$ cat config.mk
export PLATFORM = asap7
export DESIGN_NAME = drone_cmd_sequencer
export DESIGN_NICKNAME = d
export VERILOG_FILES = /design/src/rtl/drone_cmd_sequencer_pkg.sv /design/src/rtl/drone_cmd_sequencer_rpm_window_check.sv /design/src/rtl/drone_cmd_sequencer.sv
export SDC_FILE = /design/constraint.sdc
export NUM_CORES = 1
export LEC_CHECK = 0
export ABC_CLOCK_PERIOD_IN_PS = 2170
export BUFFER_PORTS_ARGS = -buffer_cell BUFx2_ASAP7_75t_R
export CORE_ASPECT_RATIO = 1.4
export CORE_UTILIZATION = 63
export CORNER = WC
export DETAILED_ROUTE_END_ITERATION = 12
export GPL_TIMING_DRIVEN = 0
export PLACE_DENSITY = 0.95
export SLEW_MARGIN = 30
export SYNTH_ARGS = -nofsm -noshare
export SYNTH_HDL_FRONTEND = slang
export SYNTH_SLANG_ARGS = --single-unit
$ cat constraint.sdc
# times in ps, capacitances in fF
create_clock -name clk -period 2170 [get_ports clk]
set_input_delay 434 -clock clk [delete_from_list [all_inputs] [get_ports clk]]
set_output_delay 434 -clock clk [all_outputs]
set_load 5 [all_outputs]
$ cat src/rtl/drone_cmd_sequencer_pkg.sv
// Shared types and constants for the drone command sequencer.
package drone_seq_pkg;

  typedef enum logic [2:0] {
    IDLE,
    FETCH,
    LOAD,
    SETTLE,
    CHECK,
    GAP,
    DONE
  } seq_state_e;

  typedef struct packed {
    logic [2:0] alt;
    logic [2:0] dir0;
    logic [2:0] dir1;
  } cmd_t;

  localparam int unsigned MOT_L   = 0;
  localparam int unsigned MOT_RT  = 1;
  localparam int unsigned MOT_F   = 2;
  localparam int unsigned MOT_RV  = 3;
  localparam int unsigned NUM_MOT = 4;

  localparam logic [2:0] HOVER_CMD = 3'b000;

  // Command word layout: [8:6]=alt, [5:3]=dir0, [2:0]=dir1.
  function automatic cmd_t unpack_cmd(input logic [11:0] w);
    return cmd_t'(w[8:0]);
  endfunction

  // Target word holds motor L in the top 16 bits down to Rv in the bottom.
  function automatic logic [15:0] tgt_field(input logic [63:0] w, input int unsigned m);
    return w[(MOT_RV - m)*16 +: 16];
  endfunction

endpackage

$ cat src/rtl/drone_cmd_sequencer_rpm_window_check.sv
// Signed window compare of one motor rpm against its target.
module rpm_window_check #(
  parameter int unsigned WINDOW = 6
) (
  input  logic [15:0] i_rpm,
  input  logic [15:0] i_tgt,
  output logic        o_fail
);

  localparam logic signed [16:0] W_POS = 17'(WINDOW);
  localparam logic signed [16:0] W_NEG = -W_POS;

  logic signed [16:0] w_diff;

  // 17-bit sign-extended difference cannot wrap; |d| == WINDOW passes.
  always_comb begin
    w_diff = $signed({i_rpm[15], i_rpm}) - $signed({i_tgt[15], i_tgt});
    o_fail = (w_diff > W_POS) || (w_diff < W_NEG);
  end

endmodule

$ cat src/rtl/drone_cmd_sequencer.sv
// Command master: plays LENMEM command/target entries from a sync-read ROM,
// holds each for a dwell, checks the four motor rpm values at dwell end.
// Build option: DRONE_SEQ_ABORT_EN -- first failing check ends the script.
module drone_cmd_sequencer
  import drone_seq_pkg::*;
#(
  parameter int unsigned LENMEM     = 106,
  parameter int unsigned WINDOW     = 6,
  parameter int unsigned SETTLE_CYC = 50,
  parameter int unsigned GAP_CYC    = 24,
  localparam int unsigned AW = (LENMEM > 1) ? $clog2(LENMEM) : 1
) (
  input  logic                 clk,
  input  logic                 reset,
  input  logic                 start,
  output logic [AW-1:0]        rom_addr,
  input  logic [11:0]          cmd_word,
  input  logic [63:0]          tgt_word,
  output logic [2:0]           altcmd,
  output logic [1:0][2:0]      dircmd,
  input  logic [3:0][15:0]     rpm_sense,
  output logic                 busy,
  output logic                 done,
  output logic                 fail_valid,
  output logic [3:0]           fail_mask,
  output logic [AW-1:0]        fail_idx,
  output logic [15:0]          err_count
);

  localparam int unsigned CNT_MAX = (SETTLE_CYC > GAP_CYC) ? SETTLE_CYC : GAP_CYC;
  localparam int unsigned CW      = $clog2(CNT_MAX + 1);

  localparam logic [CW-1:0] SETTLE_LAST = CW'(SETTLE_CYC - 1);
  localparam logic [CW-1:0] GAP_LAST    = CW'(GAP_CYC - 1);
  localparam logic [AW-1:0] LAST_IDX    = AW'(LENMEM - 1);

  seq_state_e          r_state;
  seq_state_e          w_next;
  logic [AW-1:0]       r_idx;
  logic [CW-1:0]       r_cnt;
  logic [3:0][15:0]    r_tgt;
  cmd_t                r_cmd;
  logic                r_fail_valid;
  logic [3:0]          r_fail_mask;
  logic [AW-1:0]       r_fail_idx;
  logic [15:0]         r_err;
  logic [3:0]          w_fail;
  logic                w_any_fail;
  logic                w_start_ok;
  logic                w_unused_bits;

  assign w_unused_bits = ^cmd_word[11:9];

  // One window checker per motor.
  for (genvar g = 0; g < NUM_MOT; g++) begin : g_mot
    rpm_window_check #(.WINDOW(WINDOW)) u_chk (
      .i_rpm  (rpm_sense[g]),
      .i_tgt  (r_tgt[g]),
      .o_fail (w_fail[g])
    );
  end

  assign w_any_fail = |w_fail;
  assign w_start_ok = start && ((r_state == IDLE) || (r_state == DONE));

  // State register.
  always_ff @(posedge clk or posedge reset) begin
    if (reset) r_state <= IDLE;
    else       r_state <= w_next;
  end

  // Next-state logic and status outputs.
  always_comb begin
    w_next = r_state;
    busy   = 1'b0;
    done   = 1'b0;
    unique case (r_state)
      IDLE:   if (start) w_next = FETCH;
      FETCH:  begin busy = 1'b1; w_next = LOAD; end
      LOAD:   begin busy = 1'b1; w_next = SETTLE; end
      SETTLE: begin
        busy = 1'b1;
        if (r_cnt == SETTLE_LAST) w_next = CHECK;
      end
      CHECK: begin
        busy = 1'b1;
`ifdef DRONE_SEQ_ABORT_EN
        w_next = w_any_fail ? DONE : GAP;
`else
        w_next = GAP;
`endif
      end
      GAP: begin
        busy = 1'b1;
        if (r_cnt == GAP_LAST) w_next = (r_idx == LAST_IDX) ? DONE : FETCH;
      end
      DONE: begin
        done = 1'b1;
        if (start) w_next = FETCH;
      end
      default: w_next = IDLE;
    endcase
  end

  // Datapath: entry index, dwell counter, command/target latches, fail log.
  always_ff @(posedge clk or posedge reset) begin
    if (reset) begin
      r_idx        <= '0;
      r_cnt        <= '0;
      r_tgt        <= '0;
      r_cmd        <= '{alt: HOVER_CMD, dir0: HOVER_CMD, dir1: HOVER_CMD};
      r_fail_valid <= 1'b0;
      r_fail_mask  <= '0;
      r_fail_idx   <= '0;
      r_err        <= '0;
    end else begin
      r_fail_valid <= 1'b0;
      if (w_start_ok) begin
        r_idx <= '0;
        r_err <= '0;
      end
      case (r_state)
        LOAD: begin
          r_cmd <= unpack_cmd(cmd_word);
          for (int unsigned m = 0; m < NUM_MOT; m++) r_tgt[m] <= tgt_field(tgt_word, m);
          r_cnt <= '0;
        end
        SETTLE: r_cnt <= (r_cnt == SETTLE_LAST) ? '0 : r_cnt + 1'b1;
        CHECK: begin
          if (w_any_fail) begin
            r_fail_valid <= 1'b1;
            r_fail_mask  <= w_fail;
            r_fail_idx   <= r_idx;
            if (r_err != '1) r_err <= r_err + 1'b1;
          end
        end
        GAP: begin
          if (r_cnt == GAP_LAST) begin
            r_cnt <= '0;
            if (r_idx != LAST_IDX) r_idx <= r_idx + 1'b1;
          end else begin
            r_cnt <= r_cnt + 1'b1;
          end
        end
        default: ;
      endcase
      // Entering DONE (normal end or abort) returns the commands to hover.
      if (w_next == DONE) r_cmd <= '{alt: HOVER_CMD, dir0: HOVER_CMD, dir1: HOVER_CMD};
    end
  end

  assign rom_addr   = r_idx;
  assign altcmd     = r_cmd.alt;
  assign dircmd[0]  = r_cmd.dir0;
  assign dircmd[1]  = r_cmd.dir1;
  assign fail_valid = r_fail_valid;
  assign fail_mask  = r_fail_mask;
  assign fail_idx   = r_fail_idx;
  assign err_count  = r_err;

endmodule

$ cat asap7_excerpts/config.mk
# From asap7/config.mk (excerpt)
# A value set with ?= is a default, which the design's own settings replace.
export DONT_USE_CELLS          = *x1p*_ASAP7* *xp*_ASAP7*
export DONT_USE_CELLS          += SDF* ICG*
export PLACE_DENSITY ?= 0.60
export MIN_ROUTING_LAYER       ?= M2
export MIN_CLK_ROUTING_LAYER   ?= M4
export MAX_ROUTING_LAYER       ?= M7
$ cat asap7_excerpts/tech.lef
# From asap7/lef/asap7_tech_1x_201209.lef (excerpt)
LAYER M1
  TYPE ROUTING ;
  DIRECTION VERTICAL ;
  PITCH 0.036 ;
  WIDTH 0.018 ;
END M1
LAYER M2
  TYPE ROUTING ;
  DIRECTION HORIZONTAL ;
  WIDTH 0.018 ;
  PITCH 0.045 0.036 ;
END M2
LAYER M3
  TYPE ROUTING ;
  DIRECTION VERTICAL ;
  PITCH 0.036 ;
  WIDTH 0.018 ;
END M3
LAYER M4
  TYPE ROUTING ;
  DIRECTION HORIZONTAL ;
  PITCH 0.048 ;
  WIDTH 0.024 ;
END M4
LAYER M5
  TYPE ROUTING ;
  DIRECTION VERTICAL ;
  PITCH 0.048 ;
  WIDTH 0.024 ;
END M5
LAYER M6
  TYPE ROUTING ;
  DIRECTION HORIZONTAL ;
  PITCH 0.064 ;
  WIDTH 0.032 ;
END M6
LAYER M7
  TYPE ROUTING ;
  DIRECTION VERTICAL ;
  PITCH 0.064 ;
  WIDTH 0.032 ;
  TYPE ROUTING ;
  DIRECTION VERTICAL ;
END M7
# From asap7/lef/asap7sc7p5t_28_R_1x_220121a.lef (excerpt)
SITE asap7sc7p5t
  CLASS CORE ;
  SIZE 0.054 BY 0.270 ;
END asap7sc7p5t
$ cat asap7_excerpts/setRC.tcl
# From asap7/setRC.tcl (excerpt)
# Resistance in kohm and capacitance in fF, per um of wire. Final timing uses extracted values instead.
set_layer_rc -layer M2 -resistance 4.62311E-02 -capacitance 1.84542E-01
set_layer_rc -layer M3 -resistance 3.63251E-02 -capacitance 1.53955E-01
set_layer_rc -layer M4 -resistance 2.03083E-02 -capacitance 1.89434E-01
set_layer_rc -layer M5 -resistance 1.93005E-02 -capacitance 1.71593E-01
set_layer_rc -layer M6 -resistance 1.18619E-02 -capacitance 1.76146E-01
set_layer_rc -layer M7 -resistance 1.25311E-02 -capacitance 1.47030E-01
set_wire_rc -signal -resistance 3.23151E-02 -capacitance 1.73323E-01
set_wire_rc -clock -resistance 5.13971E-02 -capacitance 1.44549E-01
$ cat asap7_excerpts/cells.lib
/* Excerpt of the cell library that the flow read, with its values unchanged. Cells: for some kinds
   of gate, the type with the most total area after synthesis of the first run. Some cells of the
   worst setup path after layout of the first run are included. Some of that path's arcs have their
   delay table, in full. Further tables are examples, with their first few index points only. Units
   and nominal conditions, the same in each file, are given once. Everything else is left out. */
/* asap7/lib/NLDM/asap7sc7p5t_INVBUF_RVT_SS_nldm_220122.lib.gz */
library (asap7sc7p5t_INVBUF_RVT_SS_nldm_211120) {
  delay_model : table_lookup;
  capacitive_load_unit (1,ff);
  leakage_power_unit : "1pW";
  time_unit : "1ps";
  voltage_unit : "1V";
  nom_temperature : 100;
  nom_voltage : 0.63;
  operating_conditions (PVT_0P63V_100C) {
    process : 1;
    temperature : 100;
    voltage : 0.63;
  }
  lu_table_template (delay_template_7x7_x1) {
    variable_1 : input_net_transition;
    variable_2 : total_output_net_capacitance;
  }
  cell (BUFx2_ASAP7_75t_R) {
    area : 0.0729;
    pin (Y) {
      direction : output;
      function : "A";
      timing () {
        related_pin : "A";
        timing_sense : positive_unate;
        timing_type : combinational;
        cell_fall (delay_template_7x7_x1) {
          index_1 ("5, 10, 20, 40, 80, 160, 320");
          index_2 ("1.44, 2.88, 5.76, 11.52, 23.04, 46.08, 92.16");
          values ( \
            "27.6902, 32.3373, 40.2369, 54.6986, 82.7959, 138.678, 250.223", \
            "29.3422, 33.9744, 41.8852, 56.3616, 84.4575, 140.361, 251.908", \
            "32.9584, 37.607, 45.5072, 60.0092, 88.1342, 144.035, 255.588", \
            "39.9892, 44.6455, 52.5143, 66.8659, 94.9252, 150.788, 262.339", \
            "51.0861, 56.051, 64.2226, 78.8034, 106.827, 162.144, 273.686", \
            "65.5947, 71.0918, 79.6918, 94.6481, 122.853, 178.479, 288.892", \
            "84.2326, 90.3932, 99.7744, 115.247, 143.56, 199.475, 310.949" \
          );
        }
      }
    }
    pin (A) {
      direction : input;
      capacitance : 0.5065;
    }
  }
}
/* asap7/lib/NLDM/asap7sc7p5t_OA_RVT_SS_nldm_211120.lib.gz */
library (asap7sc7p5t_OA_RVT_SS_nldm_211120) {
  lu_table_template (delay_template_7x7_x1) {
    variable_1 : input_net_transition;
    variable_2 : total_output_net_capacitance;
  }
  cell (OA211x2_ASAP7_75t_R) {
    area : 0.11664;
    pin (Y) {
      direction : output;
      function : "(A1 * B * C) + (A2 * B * C)";
      timing () {
        related_pin : "A2";
        timing_sense : positive_unate;
        timing_type : combinational;
        cell_rise (delay_template_7x7_x1) {
          index_1 ("5, 10, 20, 40, 80, 160, 320");
          index_2 ("1.44, 2.88, 5.76, 11.52, 23.04, 46.08, 92.16");
          values ( \
            "37.2844, 43.7591, 54.6589, 74.1348, 111.435, 185.298, 332.682", \
            "38.6386, 45.1171, 56.013, 75.4973, 112.799, 186.667, 334.032", \
            "41.541, 48.0157, 58.9054, 78.4, 115.705, 189.584, 336.954", \
            "47.8231, 54.2805, 65.1626, 84.6515, 121.968, 195.848, 343.224", \
            "58.3375, 64.9339, 75.8598, 95.3524, 132.721, 206.547, 353.871", \
            "72.3161, 79.0523, 90.2397, 109.89, 147.56, 221.516, 368.843", \
            "91.0032, 98.3797, 109.835, 129.669, 167.146, 241.379, 388.786" \
          );
        }
      }
    }
    pin (A1) {
      direction : input;
      capacitance : 0.452518;
    }
    pin (A2) {
      direction : input;
      capacitance : 0.481403;
    }
    pin (B) {
      direction : input;
      capacitance : 0.364942;
    }
    pin (C) {
      direction : input;
      capacitance : 0.375156;
    }
  }
  cell (OA21x2_ASAP7_75t_R) {
    area : 0.10206;
    leakage_power () {
      value : 2495.68;
    }
    pin (Y) {
      direction : output;
      function : "(A1 * B) + (A2 * B)";
    }
    pin (A1) {
      direction : input;
      capacitance : 0.513005;
    }
    pin (A2) {
      direction : input;
      capacitance : 0.542924;
    }
    pin (B) {
      direction : input;
      capacitance : 0.531608;
    }
  }
}
/* asap7/lib/NLDM/asap7sc7p5t_SEQ_RVT_SS_nldm_220123.lib */
library (asap7sc7p5t_SEQ_RVT_SS_nldm_220123) {
  power_lut_template (passive_power_template_7x1) {
    variable_1 : input_transition_time;
  }
  cell (DFFASRHQNx1_ASAP7_75t_R) {
    area : 0.37908;
    leakage_power () {
      value : 4004.39;
    }
    pin (QN) {
      direction : output;
      function : "IQN";
    }
    pin (CLK) {
      direction : input;
      capacitance : 0.433982;
      internal_power () {
        when : "(!D * !RESETN * !SETN * !QN)";
        rise_power (passive_power_template_7x1) {
          index_1 ("5, 10");
          values ( \
            "0.212268, 0.210696" \
          );
        }
      }
    }
    pin (D) {
      direction : input;
      capacitance : 0.527811;
    }
    pin (RESETN) {
      direction : input;
      capacitance : 0.704025;
    }
    pin (SETN) {
      direction : input;
      capacitance : 1.02641;
    }
    ff (IQN,IQNN) {
      clear : "!SETN";
      clocked_on : "CLK";
      next_state : "!D";
      preset : "!RESETN";
    }
  }
}
/* asap7/lib/NLDM/asap7sc7p5t_SIMPLE_RVT_SS_nldm_211120.lib.gz */
library (asap7sc7p5t_SIMPLE_RVT_SS_nldm_211120) {
  lu_table_template (delay_template_7x7_x1) {
    variable_1 : input_net_transition;
    variable_2 : total_output_net_capacitance;
  }
  cell (NAND2x1_ASAP7_75t_R) {
    area : 0.08748;
    leakage_power () {
      value : 1019.9;
    }
    pin (Y) {
      direction : output;
      function : "(!A) + (!B)";
    }
    pin (A) {
      direction : input;
      capacitance : 0.924899;
    }
    pin (B) {
      direction : input;
      capacitance : 0.924444;
    }
  }
  cell (OR4x1_ASAP7_75t_R) {
    area : 0.10206;
    pin (Y) {
      direction : output;
      function : "(A) + (B) + (C) + (D)";
      timing () {
        related_pin : "A";
        timing_sense : positive_unate;
        timing_type : combinational;
        cell_fall (delay_template_7x7_x1) {
          index_1 ("5, 10, 20, 40, 80, 160, 320");
          index_2 ("0.72, 1.44, 2.88, 5.76, 11.52, 23.04, 46.08");
          values ( \
            "50.1902, 56.5222, 66.5801, 83.3008, 112.865, 169.198, 280.721", \
            "50.6596, 56.9817, 67.0799, 83.7848, 113.391, 169.679, 281.2", \
            "52.3696, 58.6737, 68.78, 85.5284, 115.071, 171.416, 282.938", \
            "57.2389, 63.5329, 73.6193, 90.342, 119.919, 176.262, 287.793", \
            "67.2633, 73.7112, 83.9587, 100.724, 130.36, 186.675, 298.191", \
            "81.4114, 87.9599, 98.5347, 115.88, 146.335, 202.887, 314.39", \
            "102.339, 109.308, 120.295, 138.114, 168.306, 225.757, 337.953" \
          );
        }
      }
    }
    pin (A) {
      direction : input;
      capacitance : 0.553988;
    }
    pin (B) {
      direction : input;
      capacitance : 0.50988;
    }
    pin (C) {
      direction : input;
      capacitance : 0.505853;
    }
    pin (D) {
      direction : input;
      capacitance : 0.524946;
    }
  }
  cell (XOR2x2_ASAP7_75t_R) {
    area : 0.16038;
    leakage_power () {
      value : 3291.53;
    }
    pin (Y) {
      direction : output;
      function : "(A * !B) + (!A * B)";
    }
    pin (A) {
      direction : input;
      capacitance : 0.847255;
    }
    pin (B) {
      direction : input;
      capacitance : 0.901156;
    }
  }
}
## Yosys cells after proc, flatten, opt, wreduce, memory -nomap -nowiden

Index checks and enable logic that the tools add are counted.

- Add/sub/neg operators: 7
- $lt $le $gt $ge: 8
- Equality and inequality tests: 12
- Muxes and demuxes: 22
- Reduce and logical (&&, ||, !) cells: 13

Operators with widths:

| operator | number |
|---|---|
| > comparator 17 x 4 -> 1 bit (second input constant) | 4 |
| < comparator 17 x 4 -> 1 bit (second input constant) | 4 |
| subtractor 16 x 16 -> 17 bit | 4 |
| 2-to-1 mux 16 bit | 4 |
| 2-to-1 mux 7 bit | 4 |
| 2-to-1 mux 9 bit | 2 |
| one-hot mux 3 bit (6 select lines) | 1 |
| one-hot mux 6 bit (3 select lines) | 1 |
| adder 16 x 1 -> 16 bit (second input constant) | 1 |
| != test 16 bit (second input constant) | 1 |
| == test 3 bit (second input constant) | 4 |
| 2-to-1 mux 3 bit | 4 |
| 2-to-1 mux 6 bit | 2 |
| adder 7 x 1 -> 7 bit (second input constant) | 1 |
| == test 7 bit (second input constant) | 1 |
| != test 7 bit (second input constant) | 1 |
| adder 6 x 1 -> 6 bit (second input constant) | 1 |
| == test 3 x 2 -> 1 bit (second input constant) | 2 |
| == test 6 x 5 -> 1 bit (second input constant) | 1 |
| == test 6 bit (second input constant) | 1 |
| logical OR 1 bit | 5 |
| OR reduction 5 bit | 1 |
| 2-to-1 mux 1 bit | 4 |
| OR reduction 4 bit | 1 |
| other kinds (7) | 7 |

- Register bits: 117
- Output and inout port bits: 46

## Longest topological paths before layout

Gate-level depths: netlist of the first run.

- Depth in word-level cells: 7
- Mapped depth: 24
- Mapped depth without buffers: 22

## Hierarchy

A second synthesis of the first run with hierarchy kept.

- Cells, all modules: 1,084
- Area, all modules: 138.583 um^2

By module, submodules not included:

| module | times used | cells an instance | area an instance (um^2) | sequential area each (um^2) |
|---|---|---|---|---|
| drone_cmd_sequencer | 1 | 588 | 84.170 | 44.352 |
| rpm_window_check | 4 | 124 | 13.603 | 0.000 |

## Least setup slack after synthesis of the first run

OpenSTA, ideal clock, no wires.

- Path type: input -> register
- Start: input rpm_sense[48] (netlist name)
- End: register r_err[12] (netlist: err_count[12])
- Setup time: 32.4 ps
- Arrival time: 1,432.4 ps
- Required time: 2,137.6 ps
- Setup slack: 705.2 ps
- Stages: 23
- Buffers on the path: 2
- Cells stage by stage: NOR2x1 -> FAx1 -> INVx1 -> FAx1 -> MAJx2 -> MAJx2 -> AO211x2 -> AO21x1 -> AO21x1 -> MAJx2 -> MAJx2 -> FAx1 -> INVx1 -> OR4x1 -> OR5x1 -> OR5x1 -> OR4x1 -> OA211x2 -> AO211x2 -> NAND2x2 -> BUFx4f -> OA211x2 -> BUFx6f

- Longest elaborated chain between the ends: 6
- Elaborated cells between the ends (all ways): 7
- Those cells by class: 1 x add/sub; 2 x order compare; 2 x mux; 2 x reduce/logical

Ends and longest elaborated chain:

| what | line | RTL |
|---|---|---|
| from (decl) | drone_cmd_sequencer.sv:21 | `input logic [3:0][15:0] rpm_sense,` |
| subtractor 16 x 16 -> 17 bit (*) | drone_cmd_sequencer_rpm_window_check.sv:17 | `w_diff = $signed({i_rpm[15], i_rpm}) - $signed({i_tgt[15], i_tgt});` |
| > comparator 17 x 4 -> 1 bit / < comparator 17 x 4 -> 1 bit (equally long branches) | drone_cmd_sequencer_rpm_window_check.sv:18 | `o_fail = (w_diff > W_POS) \|\| (w_diff < W_NEG);` |
| logical OR 1 bit (*) | drone_cmd_sequencer_rpm_window_check.sv:18 |  |
| OR reduction 4 bit (*) | drone_cmd_sequencer.sv:63 | `assign w_any_fail = \|w_fail;` |
| 2-to-1 mux 16 bit (*) | drone_cmd_sequencer.sv:130 | `if (w_any_fail) begin` |
| 2-to-1 mux 16 bit (*) | drone_cmd_sequencer.sv:122 | `case (r_state)` |
| to (signal assigned) | drone_cmd_sequencer.sv:134 | `if (r_err != '1) r_err <= r_err + 1'b1;` |
| to (decl) | drone_cmd_sequencer.sv:46 | `logic [15:0] r_err;` |

Every way passes the cells marked *; elsewhere a longest branch is shown, timed or not.
A chain may end at the register's enable or synchronous reset.

## Worst setup path in the final report of the first run

- Start: input rpm_sense[48] (netlist name)
- End: register r_err[10] (netlist: err_count[10])

Same word-level chain as after synthesis.

## Cells and area after synthesis of the first run, for the excerpt's cell types

Instances and area:

| cell type | number | total area (um^2) |
|---|---|---|
| DFFASRHQNx1 | 117 | 44.352 |
| XOR2x2 | 77 | 12.349 |
| OA21x2 | 95 | 9.696 |
| NAND2x1 | 88 | 7.698 |
| OA211x2 | 52 | 6.065 |
| BUFx2 | 38 | 2.770 |
| OR4x1 | 14 | 1.429 |
| other types (34) | 546 | 56.352 |
| total | 1,027 | 140.712 |

## Slew, load and delay along the final worst setup path of the first run

Loads are pin plus wire capacitance. Wire resistance can move a delay away from a plain table lookup.

- Path type: input -> register
- Input arrival: 434.0 ps

Arcs:

| cell type | pins | edges | input wire delay (ps) | slew at the input (ps) | fanout | load (fF) | cell delay (ps) | arrival at the output (ps) |
|---|---|---|---|---|---|---|---|---|
| BUFx2 | A -> Y | fall -> fall | 0.0 | 0.2 | 2 | 1.89 | 27.5 | 461.5 |
| NOR2x1 | B -> Y | fall -> rise | 0.2 | 17.4 | 2 | 1.92 | 23.5 | 485.3 |
| FAx1 | CI -> CON | rise -> fall | 0.1 | 41.0 | 2 | 1.69 | 40.8 | 526.1 |
| INVx1 | A -> Y | fall -> rise | 0.1 | 53.3 | 1 | 1.43 | 29.7 | 556.0 |
| FAx1 | CI -> CON | rise -> fall | 0.1 | 34.9 | 2 | 1.81 | 39.7 | 595.8 |
| MAJx2 | C -> Y | fall -> fall | 0.1 | 55.7 | 1 | 1.09 | 53.0 | 648.8 |
| MAJx2 | C -> Y | fall -> fall | 0.1 | 18.3 | 3 | 2.78 | 49.9 | 698.9 |
| AO211x2 | A1 -> Y | fall -> fall | 0.4 | 27.3 | 2 | 1.59 | 41.2 | 740.5 |
| AO21x1 | A1 -> Y | fall -> fall | 0.1 | 17.5 | 2 | 1.70 | 39.2 | 779.8 |
| AO21x1 | A1 -> Y | fall -> fall | 0.2 | 25.1 | 3 | 3.44 | 50.7 | 830.7 |
| MAJx2 | C -> Y | fall -> fall | 0.2 | 42.9 | 1 | 0.95 | 49.7 | 880.5 |
| MAJx2 | C -> Y | fall -> fall | 0.1 | 17.7 | 1 | 2.16 | 47.4 | 928.0 |
| FAx1 | CI -> SN | fall -> rise | 0.5 | 23.9 | 1 | 0.63 | 53.4 | 981.9 |
| INVx1 | A -> Y | rise -> fall | 0.0 | 52.7 | 2 | 1.04 | 22.7 | 1,004.7 |
| OR4x1 | A -> Y | fall -> fall | 0.1 | 23.4 | 1 | 0.61 | 52.2 | 1,057.0 |
| OR5x1 | E -> Y | fall -> fall | 0.1 | 20.8 | 1 | 0.65 | 73.1 | 1,130.1 |
| OR5x1 | E -> Y | fall -> fall | 0.1 | 24.7 | 1 | 0.56 | 72.9 | 1,203.1 |
| OR4x1 | D -> Y | fall -> fall | 0.0 | 23.8 | 1 | 0.45 | 57.9 | 1,261.0 |
| OA211x2 | B -> Y | fall -> fall | 0.0 | 19.1 | 2 | 3.14 | 64.2 | 1,325.2 |
| AO211x2 | C -> Y | fall -> fall | 0.8 | 33.6 | 2 | 5.17 | 53.4 | 1,379.4 |
| NAND2x2 | A -> Y | fall -> rise | 1.3 | 37.9 | 4 | 3.20 | 32.7 | 1,413.3 |
| BUFx4f | A -> Y | rise -> rise | 0.1 | 37.2 | 10 | 9.60 | 45.6 | 1,459.1 |
| OA211x2 | A2 -> Y | rise -> rise | 0.3 | 41.5 | 1 | 1.22 | 47.2 | 1,506.6 |
| BUFx6f | A -> Y | rise -> rise | 0.1 | 21.1 | 1 | 0.64 | 23.5 | 1,530.3 |

- Arrival time: 1,530.3 ps
- Required time: 2,252.7 ps
- Setup slack: 722.4 ps

==> results of run 1 <==
-- area by class of cell --
class	instances	area, µm²
fillers	997	51.3
clock inverters	1	0.0729
inverters	88	3.89
tie cells	117	5.12
plain buffers	49	4.55
multi-input cells	772	87.9
flip-flops and latches	117	44.4
well taps	130	3.79
clock buffers	28	5.18
repair buffers	189	14.7
-- cells by family after synthesis --
logic type,count (synthesis),share of synthesized area [%]
other,1,0.0311
AO/OA/AOI/OAI,272,21.9
flip-flops,117,31.5
buffers and inverters,137,5.97
XOR/XNOR,113,12.9
AND/OR/NAND/NOR,344,23.2
adder cells (fa/ha/maj),43,4.48
-- power breakdown --
part,internal (mW),switching (mW)
Sequential,0.0708,0.0207
Clock,0.0380,0.0194
Combinational,0.141,0.114
Total,0.250,0.154
-- synth_stat cells (all sizes together), types with 8 or more instances --
master and instances:
DFFASRHQN 117, OA21 95, NAND2 89, INV 88
XOR2 77, AND2 62, OA211 52, AO21 51
BUF 49, XNOR2 36, OR2 35, MAJ 34
OR3 33, AND3 31, NOR2 28, OR5 17
AO32 16, AND4 14, OR4 14, NOR3 12
OAI21 12, FA 9, NAND3 9, AO22 8
AOI21 8
-- flip-flops by register name (all words and copies together) (netlist names) --
register    count
r_tgt          64
err_count      16
fail_idx        7
rom_addr        7
dircmd          6
r_cnt           6
fail_mask       4
altcmd          3
r_state         3
fail_valid      1
-- worst reg2reg max path: stages, from the launching register on --
cell,delay (ps)
DFFASRHQNx1,103
NOR2x1,38
FAx1,50
INVx1,32
FAx1,52
MAJx2,51
MAJx2,42
AO211x2,48
AO21x1,35
AO21x1,50
MAJx2,45
MAJx2,40
FAx1,57
INVx1,23
OR4x1,52
OR5x1,73
OR5x1,73
OR4x1,58
OA211x2,64
AO211x2,54
NAND2x2,34
BUFx4f,46
OA211x2,48
BUFx6f,24
-- layer usage --
metal	up-vias	track usage, %	wire, µm
M5	0	4.67	158
M1	4092	-	-
M3	676	29.6	1640
M7	-	0	0
M2	5735	23.6	835
M6	0	0	0
M4	139	3.66	307
-- final timing paths --
path	startpoint	endpoint	slack [ps]	cells after the start
max	rpm_sense[48]	err_count[10]	722	24
min	r_cnt[5]	r_cnt[5]	88	1
max reg2reg	r_tgt[48]	err_count[10]	947	23
min reg2reg	r_cnt[5]	r_cnt[5]	88	1
max in group asynchronous	reset	r_tgt[21]	1727	3
min in group asynchronous	reset	fail_idx[5]	331	2
-- per-stage QoR --
step                worst slack, ps  utilization (%)  hold slack [ps]  power (mW)
floorplan                       705                -             83.2       0.318
global placement                620             73.8             87.1       0.343
detailed placement              613             74.4             87.7       0.348
CTS                             726             76.8             87.6       0.406
global route                    701             76.8             91.6       0.421
finish                          722             76.8             87.7       0.406
==> flow_summary.html, run 1 <==
<table>
<tr><th>Metric</th><th>Value</th></tr>
<tr><th colspan="2">Yosys</th></tr>
<tr><td>Primary flip-flop cell chosen by synthesis mapping</td><td>DFFASRHQNx1</td></tr>
<tr><td>Number of library cell types mapped by synthesis</td><td>41</td></tr>
<tr><td>Warnings from Yosys</td><td>1</td></tr>
<tr><td>Cell count after synthesis</td><td>1027</td></tr>
<tr><td>Portion of the post-synthesis area used by sequential elements</td><td>31.5%</td></tr>
<tr><td>Share of the synthesized area in the top cell type</td><td>31.5%</td></tr>
<tr><td>Synth async-reset ratio</td><td>100%</td></tr>
<tr><td>Post-synthesis cell area</td><td>141 µm²</td></tr>
<tr><td>Mean instance size in the synthesized netlist</td><td>0.137 µm²</td></tr>
<tr><td>Dominant cells by area after synthesis</td><td>DFFASRHQNx1 (32%), XOR2x2 (8.8%), OA21x2 (6.9%)</td></tr>
<tr><td>Number of flip-flops and latches in the synthesized netlist</td><td>117</td></tr>
<tr><td>Yosys top cell by area</td><td>DFFASRHQNx1</td></tr>
<tr><th colspan="2">Placement</th></tr>
<tr><td>Placement Cell Area</td><td>164 µm²</td></tr>
<tr><td>Final Wtd Congestion</td><td>0.556</td></tr>
<tr><td>Post-Place Cells</td><td>1462</td></tr>
<tr><td>HPWL reported at the end of detailed placement</td><td>2430 µm</td></tr>
<tr><td>Count of port buffers added during placement</td><td>185</td></tr>
<tr><th colspan="2">Power</th></tr>
<tr><td>Worst supply voltage drop on vdd</td><td>0.000815 V</td></tr>
<tr><td>Total power per unit cell area</td><td>2400 nW/µm²</td></tr>
<tr><td>Leakage Power</td><td>1810 nW</td></tr>
<tr><th colspan="2">Final layout</th></tr>
<tr><td>Highest-count cells in the layout ignoring fill and taps</td><td>BUFx2 (225), DFFASRHQNx1 (117), TIEHIx1 (117)</td></tr>
<tr><td>Final Net Count</td><td>1503</td></tr>
<tr><td>Area growth from synthesis to final layout</td><td>20.5%</td></tr>
<tr><td>Number of non-filler instances in the completed layout</td><td>1491</td></tr>
<tr><td>Ratio of cells with drive above 1 in the final layout</td><td>49.6%</td></tr>
<tr><td>Total non-filler cell area in the finished layout</td><td>170 µm²</td></tr>
<tr><td>Ant. Diodes</td><td>0</td></tr>
<tr><td>Most common cell after layout, fill and taps aside</td><td>BUFx2</td></tr>
<tr><th colspan="2">Critical path</th></tr>
<tr><td>CP cell instances</td><td>BUFx2, NOR2x1, FAx1, INVx1, FAx1, MAJx2, MAJx2, AO211x2, AO21x1, AO21x1, MAJx2, MAJx2, FAx1, INVx1, OR4x1, OR5x1, OR5x1, OR4x1, OA211x2, AO211x2, NAND2x2, BUFx4f, OA211x2, BUFx6f</td></tr>
<tr><td>Crit path required time</td><td>2253 ps</td></tr>
<tr><td>Critical path startpoint category</td><td>primary input</td></tr>
<tr><td>Max incr delay on CP</td><td>73 ps</td></tr>
<tr><td>Data arrival time of the worst path</td><td>1530 ps</td></tr>
<tr><td>Type of element capturing the critical path</td><td>flip-flop</td></tr>
<tr><td>Critical Path Fanout Max</td><td>10</td></tr>
<tr><td>Family with the most delay on the worst path</td><td>adder cells</td></tr>
<tr><td>Crit path top cell by count</td><td>MAJx2</td></tr>
<tr><td>Buffers and inverters on the worst path</td><td>5</td></tr>
<tr><td>Critical-path cell with the highest stage delay</td><td>OR5x1</td></tr>
<tr><td>Setup Crit Path Kind</td><td>in -&gt; reg</td></tr>
<tr><th colspan="2">Die</th></tr>
<tr><td>Floorplan die area</td><td>288 µm²</td></tr>
<tr><td>Initial Utilization</td><td>63.7%</td></tr>
<tr><td>Core area</td><td>221 µm²</td></tr>
<tr><td>Boundary Pins</td><td>189</td></tr>
<tr><td>Horiz. Die Dim</td><td>14.6 µm</td></tr>
<tr><td>Chip height</td><td>19.7 µm</td></tr>
<tr><td>Std cell rows</td><td>65</td></tr>
<tr><th colspan="2">Drt</th></tr>
<tr><td>Remaining antenna violation count after routing</td><td>0</td></tr>
<tr><td>Final routed wire length divided by cell count</td><td>1.97 µm</td></tr>
<tr><td>1st-pass router iterations</td><td>4</td></tr>
<tr><td>Iter 0 DRT Violations</td><td>161</td></tr>
<tr><td>Overall routed net length</td><td>2940 µm</td></tr>
<tr><td>DRC</td><td>0</td></tr>
<tr><td>Average vias per placed instance</td><td>7.14</td></tr>
<tr><td>Overall via count from detail_route</td><td>10600</td></tr>
<tr><th colspan="2">Global route</th></tr>
<tr><td>Overall fraction of global-route tracks in use</td><td>12.7%</td></tr>
<tr><td>Maximum number of pins on one net before global-route repair</td><td>30</td></tr>
<tr><td>GRT overflow</td><td>0</td></tr>
<tr><td>First-pass GRT wire length</td><td>4790 µm</td></tr>
<tr><td>Vias in the first global route</td><td>10600</td></tr>
<tr><th colspan="2">Clocking</th></tr>
<tr><td>Clock input transition at the sequential cells of the worst setup and hold paths</td><td>20 ps</td></tr>
<tr><td>Clock H-tree levels</td><td>4</td></tr>
<tr><td>Clock tree root buffer cell</td><td>BUFx4</td></tr>
<tr><td>Number of buffers inserted for hold repair after clock tree synthesis</td><td>0</td></tr>
<tr><td>Quantity of gates resized following cts</td><td>0</td></tr>
<tr><td>TritonCTS clock tree</td><td>built</td></tr>
<tr><td>Number of clock sinks seen by CTS</td><td>117</td></tr>
<tr><td>Post-CTS Setup Bufs</td><td>0</td></tr>
<tr><td>Insertion delay of the later-clocked pin in the worst-skew pair</td><td>124 ps</td></tr>
<tr><td>Maximum count of clock buffers along a single path</td><td>2</td></tr>
<tr><td>TritonCTS buffer count</td><td>17</td></tr>
<tr><th colspan="2">Timing</th></tr>
<tr><td>Sum of negative setup slack</td><td>0 ps</td></tr>
<tr><td>Minimum clock period</td><td>1448 ps</td></tr>
<tr><td>Slew margin rel.</td><td>65.9%</td></tr>
<tr><td>Crit share post-route</td><td>66.7%</td></tr>
<tr><td>Largest clock skew in the final design</td><td>8.33 ps</td></tr>
<tr><td>Top achievable clock speed</td><td>691 MHz</td></tr>
<tr><td>Final Hold Fails</td><td>0</td></tr>
<tr><td># setup viols final</td><td>0</td></tr>
<tr><td>Measured slew at the worst slew-check pin</td><td>109 ps</td></tr>
<tr><td>RSZ-0062 raised after global routing</td><td>no</td></tr>
<tr><td>Final count of pins violating max slew</td><td>0</td></tr>
<tr><th colspan="2">Flow run</th></tr>
<tr><td>Total of max-cap violations</td><td>0</td></tr>
<tr><th colspan="2">Outcome</th></tr>
<tr><td>Run status</td><td>finished clean</td></tr>
<tr><th colspan="2">Hold path</th></tr>
<tr><td>Type of the tightest min-delay check</td><td>reg -&gt; reg</td></tr>
</table>
Note: power is estimated with default switching activity, not from simulation.
==> run 2, diff against run 1 <==
--- a/config.mk
+++ b/config.mk
@@ -5,14 +5,14 @@
 export SDC_FILE = /design/constraint.sdc
 export NUM_CORES = 1
 export LEC_CHECK = 0
-export ABC_CLOCK_PERIOD_IN_PS = 2170
+export ABC_CLOCK_PERIOD_IN_PS = 1330
 export BUFFER_PORTS_ARGS = -buffer_cell BUFx2_ASAP7_75t_R
 export CORE_ASPECT_RATIO = 1.4
-export CORE_UTILIZATION = 63
+export CORE_UTILIZATION = 52
 export CORNER = WC
 export DETAILED_ROUTE_END_ITERATION = 12
 export GPL_TIMING_DRIVEN = 0
-export PLACE_DENSITY = 0.95
+export PLACE_DENSITY = 0.87
 export SLEW_MARGIN = 30
 export SYNTH_ARGS = -nofsm -noshare
 export SYNTH_HDL_FRONTEND = slang
==> constraint.sdc (replaced) <==
# times in ps, capacitances in fF
create_clock -name clk -period 1330 [get_ports clk]
set_input_delay 266 -clock clk [delete_from_list [all_inputs] [get_ports clk]]
set_output_delay 266 -clock clk [all_outputs]
set_load 5 [all_outputs]
==> run 2 against run 1 <==
Net effect:
- wire length up 0.27%
- design area about the same
- sequential power up 62%
- total power up 61%
- global-route usage down 1.9 points
- register-to-register slack worse by 840 ps
- first-iteration DRC count up 60%
- via count down 1.9%
==> flow_summary.html, run 2 (same netlist as run 1, synthesis figures left out) <==
<table>
<tr><th>Metric</th><th>Value</th></tr>
<tr><th colspan="2">Timing</th></tr>
<tr><td>Minimum clock period</td><td>1278 ps</td></tr>
<tr><td>Largest clock skew in the final design</td><td>8.20 ps (-0.130 ps)</td></tr>
<tr><td>Slew margin rel.</td><td>64.3% (-1.6 points)</td></tr>
<tr><td>Crit share post-route</td><td>96.1%</td></tr>
<tr><td>RSZ-0062 raised after global routing</td><td>no</td></tr>
<tr><td>Top achievable clock speed</td><td>783 MHz</td></tr>
<tr><td>Final count of pins violating max slew</td><td>0 (unchanged)</td></tr>
<tr><td># setup viols final</td><td>0 (unchanged)</td></tr>
<tr><td>Least setup slack across all paths after layout</td><td>52.5 ps (-670 ps)</td></tr>
<tr><td>Measured slew at the worst slew-check pin</td><td>114 ps (+4.98 ps)</td></tr>
<tr><td>Final Hold Fails</td><td>0 (unchanged)</td></tr>
<tr><th colspan="2">Final layout</th></tr>
<tr><td>Number of non-filler instances in the completed layout</td><td>1502 (+0.74%)</td></tr>
<tr><td>Multi-input gate area in the final layout</td><td>87.9 µm² (unchanged)</td></tr>
<tr><td>Most common cell after layout, fill and taps aside</td><td>BUFx2</td></tr>
<tr><td>Ratio of cells with drive above 1 in the final layout</td><td>49.6% (about the same)</td></tr>
<tr><td>Highest-count cells in the layout ignoring fill and taps</td><td>BUFx2 (226), DFFASRHQNx1 (117), TIEHIx1 (117)</td></tr>
<tr><td>Final Net Count</td><td>1503 (unchanged)</td></tr>
<tr><td>Max reg flops</td><td>64 (unchanged)</td></tr>
<tr><td>Total area of sequential cells</td><td>44.4 µm² (unchanged)</td></tr>
<tr><td>Area growth from synthesis to final layout</td><td>20.5% (about the same)</td></tr>
<tr><td>Register with the most flip-flops</td><td>r_tgt</td></tr>
<tr><td>Fill cell instance count of the final layout</td><td>1352 (+36%)</td></tr>
<tr><td>Ant. Diodes</td><td>0 (unchanged)</td></tr>
<tr><th colspan="2">Clocking</th></tr>
<tr><td>Insertion delay of the later-clocked pin in the worst-skew pair</td><td>125 ps (about the same)</td></tr>
<tr><td>Clock H-tree levels</td><td>4 (unchanged)</td></tr>
<tr><td>Quantity of gates resized following cts</td><td>0 (unchanged)</td></tr>
<tr><td>TritonCTS buffer count</td><td>17 (unchanged)</td></tr>
<tr><td>TritonCTS clock tree</td><td>built</td></tr>
<tr><td>Clock input transition at the sequential cells of the worst setup and hold paths</td><td>20 ps (about the same)</td></tr>
<tr><td>Post-CTS Setup Bufs</td><td>0 (unchanged)</td></tr>
<tr><td>Clock tree root buffer cell</td><td>BUFx4</td></tr>
<tr><td>Number of buffers inserted for hold repair after clock tree synthesis</td><td>0 (unchanged)</td></tr>
<tr><td>Maximum count of clock buffers along a single path</td><td>2 (unchanged)</td></tr>
<tr><td>Number of clock sinks seen by CTS</td><td>117 (unchanged)</td></tr>
<tr><th colspan="2">Critical path</th></tr>
<tr><td>Crit path required time</td><td>1414 ps (-839 ps)</td></tr>
<tr><td>Critical Path Fanout Max</td><td>10 (unchanged)</td></tr>
<tr><td>Worst reg2reg setup slack</td><td>110 ps (-837 ps)</td></tr>
<tr><td>Startpoint of the lowest-slack register-to-register path</td><td>r_tgt[48]</td></tr>
<tr><td>Data arrival time of the worst path</td><td>1361 ps (-169 ps)</td></tr>
<tr><td>Critical path startpoint category</td><td>primary input</td></tr>
<tr><td>Type of element capturing the critical path</td><td>flip-flop</td></tr>
<tr><td>Path depth of the worst reg2reg path</td><td>23 (unchanged)</td></tr>
<tr><td>End of the worst register-to-register path</td><td>err_count[10]</td></tr>
<tr><td>Origin of the worst setup path</td><td>rpm_sense[48]</td></tr>
<tr><td>Destination of the critical timing path</td><td>err_count[10]</td></tr>
<tr><td>Setup Crit Path Kind</td><td>in -&gt; reg</td></tr>
<tr><th colspan="2">Die</th></tr>
<tr><td>Std cell rows</td><td>71 (+9.2%)</td></tr>
<tr><td>Floorplan die area</td><td>341 µm² (+19%)</td></tr>
<tr><td>Initial Utilization</td><td>53.1% (-11 points)</td></tr>
<tr><td>Horiz. Die Dim</td><td>15.9 µm (+8.7%)</td></tr>
<tr><td>Boundary Pins</td><td>189 (unchanged)</td></tr>
<tr><td>Chip height</td><td>21.5 µm (+9.0%)</td></tr>
<tr><td>Core area</td><td>265 µm² (+20%)</td></tr>
<tr><th colspan="2">Drt</th></tr>
<tr><td>Average vias per placed instance</td><td>6.95 (-2.6%)</td></tr>
<tr><td>Overall via count from detail_route</td><td>10400 (-1.9%)</td></tr>
<tr><td>DRC</td><td>0 (unchanged)</td></tr>
<tr><td>Wire length on M3</td><td>1590 µm (-3.3%)</td></tr>
<tr><td>Length of routed wiring on M2</td><td>925 µm (+11%)</td></tr>
<tr><td>1st-pass router iterations</td><td>4 (unchanged)</td></tr>
<tr><td>Final routed wire length divided by cell count</td><td>1.96 µm (-0.46%)</td></tr>
<tr><td>Overall routed net length</td><td>2950 µm (+0.27%)</td></tr>
<tr><td>Remaining antenna violation count after routing</td><td>0 (unchanged)</td></tr>
<tr><td>Iter 0 DRT Violations</td><td>258 (+60%)</td></tr>
<tr><td>Total M4 wirelength after detailed routing</td><td>313 µm (+2.0%)</td></tr>
<tr><th colspan="2">Placement</th></tr>
<tr><td>Placement Setup Slack</td><td>-61.5 ps (-674 ps)</td></tr>
<tr><td>Post-Place Cells</td><td>1474 (+0.82%)</td></tr>
<tr><td>HPWL reported at the end of detailed placement</td><td>2450 µm (+0.83%)</td></tr>
<tr><td>Count of port buffers added during placement</td><td>185 (unchanged)</td></tr>
<tr><td>Final Wtd Congestion</td><td>0.565 (+1.6%)</td></tr>
<tr><th colspan="2">Flow run</th></tr>
<tr><td>Total of max-cap violations</td><td>0 (unchanged)</td></tr>
<tr><th colspan="2">Global route</th></tr>
<tr><td>Vias in the first global route</td><td>10300 (-2.3%)</td></tr>
<tr><td>GRT overflow</td><td>0 (unchanged)</td></tr>
<tr><td>Maximum number of pins on one net before global-route repair</td><td>29 (-3.3%)</td></tr>
<tr><td>Overall fraction of global-route tracks in use</td><td>10.8% (-1.9 points)</td></tr>
<tr><td>First-pass GRT wire length</td><td>4800 µm (about the same)</td></tr>
<tr><th colspan="2">Power</th></tr>
<tr><td>Reported net switching power</td><td>250 µW (+62%)</td></tr>
<tr><td>Proportion of total power due to net switching</td><td>38.2% (+0.16 points)</td></tr>
<tr><td>Leakage Power</td><td>1810 nW (-0.37%)</td></tr>
<tr><td>Clock power share</td><td>13.5% (-0.6 points)</td></tr>
<tr><td>Relative contribution of combinational cells to total power</td><td>63.6% (+0.3 points)</td></tr>
<tr><td>Worst supply voltage drop on vdd</td><td>0.00123 V (+51%)</td></tr>
<tr><td>Cell-internal power</td><td>403 µW (+61%)</td></tr>
<tr><td>Share of power burned in registers</td><td>22.8% (+0.2 points)</td></tr>
<tr><td>Total power per unit cell area</td><td>3860 nW/µm² (+61%)</td></tr>
<tr><td>Sum of internal, switching and leakage power</td><td>654 µW (+61%)</td></tr>
<tr><th colspan="2">Outcome</th></tr>
<tr><td>Run status</td><td>finished clean</td></tr>
<tr><th colspan="2">Hold path</th></tr>
<tr><td>Cell count of the worst hold path</td><td>1 (unchanged)</td></tr>
<tr><td>Type of the tightest min-delay check</td><td>reg -&gt; reg</td></tr>
</table>
## run 2: layer usage
metal / GRT usage (%) / part of all wire [%]
M5: 3.72 / 4.2
M3: 24.0 / 54
M6: 0 / 0
M4: 3.43 / 11
M7: 0 / 0
M2: 21.3 / 31
## run 2: how the worst min path moves through the flow
stage / start / slack, ps / endpoint
2_1_floorplan: r_cnt[5] / 83 / r_cnt[5]
3_3_place_gp: err_count[2] / 88 / err_count[2]
3_5_place_dp: r_cnt[5] / 89 / r_cnt[5]
4_1_cts: r_cnt[5] / 89 / r_cnt[5]
5_1_grt: r_cnt[5] / 91 / r_cnt[5]
6_report: r_cnt[5] / 89 / r_cnt[5]
## run 2: power by group through the flow
| stage | sequential, mW | combinational (mW) | clock, mW |
|---|---|---|---|
| finish | 0.149 | 0.416 | 0.0885 |
| global route | 0.152 | 0.435 | 0.0930 |
| CTS | 0.150 | 0.417 | 0.0897 |
| detailed placement | 0.151 | 0.416 | 0 |
| global placement | 0.151 | 0.409 | 0 |
| floorplan | 0.146 | 0.371 | 0 |
## run 2: cell type report
type | instances | share of cell area (%)
multi-input combinational | 772 | 51.9
tap | 142 | 2.44
tie | 117 | 3.02
buffer | 49 | 2.68
sequential | 117 | 26.2
timing repair buffer | 189 | 8.68
clock inverter | 2 | 0.103
inverter | 88 | 2.30
clock buffer | 26 | 2.77
## run 2: metrics by stage
step / hold WS [ps] / setup TNS (ps) / area (µm²) / utilization (%)
after global routing: 90.9 / 0 / 170 / 64.0
after CTS: 88.8 / 0 / 170 / 64.0
after floorplan: 83.2 / 0 / 146 / -
after detailed placement: 89.1 / -1048 / 165 / 62.1
final: 88.7 / 0 / 170 / 64.0
after global placement: 87.8 / -807 / 163 / 61.7
## run 2: worst max-delay path, cell delays in order
cell and delay, ps:
BUFx2 25, NOR2x1 22, FAx1 53, INVx1 33, FAx1 53, MAJx2 50
MAJx2 42, AO211x2 48, AO21x1 33, AO21x1 44, MAJx2 43, MAJx2 38
FAx1 57, INVx1 24, OR4x1 53, OR5x1 73, OR5x1 74, OR4x1 60
OA211x2 62, AO211x2 51, NAND2x2 33, BUFx4f 46, OA211x2 48, BUFx6f 24
==> run 3, diff against run 2 <==
--- a/config.mk
+++ b/config.mk
@@ -13,7 +13,10 @@
 export DETAILED_ROUTE_END_ITERATION = 12
 export GPL_TIMING_DRIVEN = 0
 export PLACE_DENSITY = 0.87
+export SKIP_LAST_GASP = 1
 export SLEW_MARGIN = 30
 export SYNTH_ARGS = -nofsm -noshare
 export SYNTH_HDL_FRONTEND = slang
+export SYNTH_HIERARCHICAL = 1
+export SYNTH_MINIMUM_KEEP_SIZE = 0
 export SYNTH_SLANG_ARGS = --single-unit
==> run 3 against run 2 <==
Net effect:
- synthesized cell count rose by 5.6%
- total power fell by 66%
- die area fell by 1.3%
- global-route usage fell by 0.10 points
- clock-buffer cell count fell by 9
- critical path type unchanged
- highest routed layer unchanged
- largest power group is now clock
- sequential share of layout area barely moved
- non-clock buffer count rose by 3
==> flow_summary.html, run 3 <==
<table>
<tr><th>Metric</th><th>Value</th></tr>
<tr><th colspan="2">Outcome</th></tr>
<tr><td>Run status</td><td>finished clean</td></tr>
<tr><th colspan="2">Yosys</th></tr>
<tr><td>Top cells by instance count after synthesis</td><td>INVx1 (207), DFFASRHQNx1 (117), NAND2x1 (110)</td></tr>
<tr><td>Dominant cells by area after synthesis</td><td>DFFASRHQNx1 (32%), XNOR2x2 (7.3%), NAND2x1 (6.9%)</td></tr>
<tr><td>Cell count after synthesis</td><td>1084 (+5.6%)</td></tr>
<tr><td>Post-synthesis cell area</td><td>139 µm² (-1.5%)</td></tr>
<tr><td>Primary flip-flop cell chosen by synthesis mapping</td><td>DFFASRHQNx1</td></tr>
<tr><td>Portion of the post-synthesis area used by sequential elements</td><td>32.0% (+0.48 points)</td></tr>
<tr><td>Share of the synthesized area in the top cell type</td><td>32.0% (+0.48 points)</td></tr>
<tr><td>Number of library cell types mapped by synthesis</td><td>42 (+2.4%)</td></tr>
<tr><td>Cell with the most instances after synthesis</td><td>INVx1</td></tr>
<tr><td>Mean instance size in the synthesized netlist</td><td>0.128 µm² (-6.7%)</td></tr>
<tr><td>Number of flip-flops and latches in the synthesized netlist</td><td>117 (unchanged)</td></tr>
<tr><td>Warnings from Yosys</td><td>36 (+35)</td></tr>
<tr><td>Yosys top cell by area</td><td>DFFASRHQNx1</td></tr>
<tr><td>Synth async-reset ratio</td><td>100% (unchanged)</td></tr>
<tr><th colspan="2">Timing</th></tr>
<tr><td>Slew margin rel.</td><td>62.9% (-1.4 points)</td></tr>
<tr><td>Largest clock skew in the final design</td><td>7.96 ps (-0.237 ps)</td></tr>
<tr><td># setup viols final</td><td>0 (unchanged)</td></tr>
<tr><td>Sum of negative setup slack</td><td>0 ps (unchanged)</td></tr>
<tr><td>Measured slew at the worst slew-check pin</td><td>119 ps (+4.40 ps)</td></tr>
<tr><td>Top achievable clock speed</td><td>765 MHz (-2.3%)</td></tr>
<tr><td>Crit share post-route</td><td>98.3% (+2.2 points)</td></tr>
<tr><td>Minimum clock period</td><td>1307 ps (+29.8 ps)</td></tr>
<tr><td>Final count of pins violating max slew</td><td>0 (unchanged)</td></tr>
<tr><td>RSZ-0062 raised after global routing</td><td>no</td></tr>
<tr><td>Least setup slack across all paths after layout</td><td>22.7 ps (-29.8 ps)</td></tr>
<tr><td>Final Hold Fails</td><td>0 (unchanged)</td></tr>
<tr><th colspan="2">Final layout</th></tr>
<tr><td>Ratio of cells with drive above 1 in the final layout</td><td>45.8% (-3.8 points)</td></tr>
<tr><td>Ant. Diodes</td><td>0 (unchanged)</td></tr>
<tr><td>Total non-filler cell area in the finished layout</td><td>169 µm² (-0.10%)</td></tr>
<tr><td>Total area of sequential cells</td><td>44.4 µm² (unchanged)</td></tr>
<tr><td>Max reg flops</td><td>64 (unchanged)</td></tr>
<tr><td>Most common cell after layout, fill and taps aside</td><td>BUFx2</td></tr>
<tr><td>Area growth from synthesis to final layout</td><td>22.2%</td></tr>
<tr><td>Fill cell instance count of the final layout</td><td>1364 (+0.89%)</td></tr>
<tr><td>Final Net Count</td><td>1567 (+4.3%)</td></tr>
<tr><td>Register with the most flip-flops</td><td>r_tgt</td></tr>
<tr><td>Multi-input gate area in the final layout</td><td>81.0 µm² (-7.9%)</td></tr>
<tr><td>Highest-count cells in the layout ignoring fill and taps</td><td>BUFx2 (223), INVx1 (205), DFFASRHQNx1 (117), TIEHIx1 (117), NAND2x1 (110)</td></tr>
<tr><th colspan="2">Critical path</th></tr>
<tr><td>Crit path required time</td><td>1415 ps (about the same)</td></tr>
<tr><td>Data arrival time of the worst path</td><td>1393 ps (+31 ps)</td></tr>
<tr><td>Setup Crit Path Kind</td><td>in -&gt; reg</td></tr>
<tr><td>Critical Path Fanout Max</td><td>10 (unchanged)</td></tr>
<tr><td>Critical path startpoint category</td><td>primary input</td></tr>
<tr><td>Type of element capturing the critical path</td><td>flip-flop</td></tr>
<tr><th colspan="2">Drt</th></tr>
<tr><td>Iter 0 DRT Violations</td><td>192 (-26%)</td></tr>
<tr><td>Final routed wire length divided by cell count</td><td>1.85 µm (-5.9%)</td></tr>
<tr><td>DRC</td><td>0 (unchanged)</td></tr>
<tr><td>1st-pass router iterations</td><td>6 (+2)</td></tr>
<tr><td>Total M4 wirelength after detailed routing</td><td>269 µm (-14%)</td></tr>
<tr><td>Remaining antenna violation count after routing</td><td>0 (unchanged)</td></tr>
<tr><td>Overall via count from detail_route</td><td>10400 (-0.56%)</td></tr>
<tr><td>Overall routed net length</td><td>2900 µm (-1.6%)</td></tr>
<tr><td>Length of routed wiring on M2</td><td>979 µm (+5.8%)</td></tr>
<tr><td>Average vias per placed instance</td><td>6.61 (-4.9%)</td></tr>
<tr><td>Wire length on M3</td><td>1550 µm (-2.7%)</td></tr>
<tr><th colspan="2">Die</th></tr>
<tr><td>Std cell rows</td><td>71 (unchanged)</td></tr>
<tr><td>Chip height</td><td>21.3 µm (-0.68%)</td></tr>
<tr><td>Initial Utilization</td><td>52.5% (-0.60 points)</td></tr>
<tr><td>Boundary Pins</td><td>189 (unchanged)</td></tr>
<tr><td>Core area</td><td>264 µm² (-0.39%)</td></tr>
<tr><td>Floorplan die area</td><td>337 µm² (-1.3%)</td></tr>
<tr><td>Horiz. Die Dim</td><td>15.8 µm (-0.66%)</td></tr>
<tr><th colspan="2">Clocking</th></tr>
<tr><td>Number of buffers inserted for hold repair after clock tree synthesis</td><td>0 (unchanged)</td></tr>
<tr><td>Insertion delay of the later-clocked pin in the worst-skew pair</td><td>126 ps (about the same)</td></tr>
<tr><td>Clock input transition at the sequential cells of the worst setup and hold paths</td><td>24 ps (+4 ps)</td></tr>
<tr><td>Maximum count of clock buffers along a single path</td><td>2 (unchanged)</td></tr>
<tr><td>Clock tree root buffer cell</td><td>BUFx4</td></tr>
<tr><td>Clock H-tree levels</td><td>4 (unchanged)</td></tr>
<tr><td>TritonCTS clock tree</td><td>built</td></tr>
<tr><td>TritonCTS buffer count</td><td>17 (unchanged)</td></tr>
<tr><td>Number of clock sinks seen by CTS</td><td>117 (unchanged)</td></tr>
<tr><th colspan="2">Placement</th></tr>
<tr><td>Placement Setup Slack</td><td>-121 ps (-59.3 ps)</td></tr>
<tr><td>HPWL reported at the end of detailed placement</td><td>2400 µm (-2.0%)</td></tr>
<tr><td>Final Wtd Congestion</td><td>0.578 (+2.2%)</td></tr>
<tr><td>Count of port buffers added during placement</td><td>185 (unchanged)</td></tr>
<tr><td>Placement Cell Area</td><td>163 µm² (-1.1%)</td></tr>
<tr><th colspan="2">Global route</th></tr>
<tr><td>Maximum number of pins on one net before global-route repair</td><td>29 (unchanged)</td></tr>
<tr><td>First-pass GRT wire length</td><td>4700 µm (-2.1%)</td></tr>
<tr><td>Overall fraction of global-route tracks in use</td><td>10.7% (-0.10 points)</td></tr>
<tr><td>Vias in the first global route</td><td>10100 (-2.6%)</td></tr>
<tr><td>GRT overflow</td><td>0 (unchanged)</td></tr>
<tr><th colspan="2">Power</th></tr>
<tr><td>Worst supply voltage drop on vdd</td><td>0.000871 V (-29%)</td></tr>
<tr><td>Leakage Power</td><td>1770 nW (-1.9%)</td></tr>
<tr><td>Total power per unit cell area</td><td>1320 nW/µm² (-66%)</td></tr>
<tr><td>Sum of internal, switching and leakage power</td><td>224 µW (-66%)</td></tr>
<tr><th colspan="2">Hold path</th></tr>
<tr><td>Type of the tightest min-delay check</td><td>reg -&gt; reg</td></tr>
<tr><th colspan="2">Flow run</th></tr>
<tr><td>Total of max-cap violations</td><td>0 (unchanged)</td></tr>
</table>
[run 3: cell types whose count changed in the layout (fill, tap and decap cells not counted), moves of 18 or more]
cell,previous run,this run
OR3x1,33,15
NAND2x1,88,110
OR2x2,35,15
XNOR2x2,34,63
INVx1,87,205
XOR2x2,77,35
[run 3: final timing paths]
check / startpoint / to / slack [ps] / cells after the start
worst max-delay path: rpm_sense[20] / fail_idx[0] / 23 / 23
min in group asynchronous: reset / err_count[12] / 147 / 2
worst min-delay path: r_tgt[26] / r_tgt[26] / 103 / 2
worst min register to register: r_tgt[26] / r_tgt[26] / 103 / 2
max in group asynchronous: reset / r_tgt[17] / 991 / 6
worst max register to register: r_tgt[18] / fail_idx[0] / 82 / 23
[run 3: kinds of logic after synthesis]
logic type	after synthesis	share of synthesized area, %
AO/OA/AOI/OAI	233	18.8
adder cells (fa/ha/maj)	52	5.34
other	1	0.0316
AND/OR/NAND/NOR	310	20.8
flip-flops	117	32.0
XOR/XNOR	114	13.4
buffers and inverters	257	9.70
[run 3: routing by layer]
layer	global-route usage, %	vias to the layer above	share of wire [%]
M3	23.8	547	53
M2	21.6	5676	34
M1	-	4054	-
M7	0	-	0
M6	0	0	0
M5	3.49	0	3.7
M4	3.12	105	9.3
[run 3: timing repair]
action / 4_1_cts / 5_1_grt
gates resized for setup: 1 / 2
cloned: 0 / 1
pin swaps: 1 / 3
setup buffers: 0 / 6
setup endpoints to repair: 2 / 9
endpoints found under the hold margin: 0 / 0
[run 3: final cells by class]
cell class,count,share of cell area [%]
multi-input cells,710,47.8
flip-flops and latches,117,26.2
repair buffers,196,9.10
inverters,212,5.60
tie cells,117,3.02
well taps,142,2.44
plain buffers,45,2.39
clock buffers,17,1.99
clock inverters,15,1.47
[run 3: metrics by stage]
stage	std cells	utilization, %	hold slack [ps]
floorplan	1200	-	100
global placement	1527	61.1	103
detailed placement	1532	61.7	102
CTS	1564	64.0	103
global route	1571	64.2	105
finish	1571	64.2	103
[run 3: worst max-delay path: stages]
cell	delay [ps]
BUFx2	33
XNOR2x1	41
OA211x2	61
OA31x2	45
OR4x1	67
AO32x1	55
AO21x1	44
INVx1	20
MAJx2	37
MAJx2	39
FAx1	84
OR4x1	66
OR4x1	63
OR5x1	74
OR5x1	74
OA21x2	33
OR4x1	72
NAND3x2	42
INVx2	28
BUFx3	44
BUFx3	45
NAND2x1	20
OA21x2	36
[run 3: power breakdown]
part           total, mW  internal, mW  switching (mW)
combinational     0.0708        0.0386          0.0308
clock             0.0903        0.0477          0.0424
sequential        0.0629        0.0607         0.00190
total              0.224         0.147          0.0752
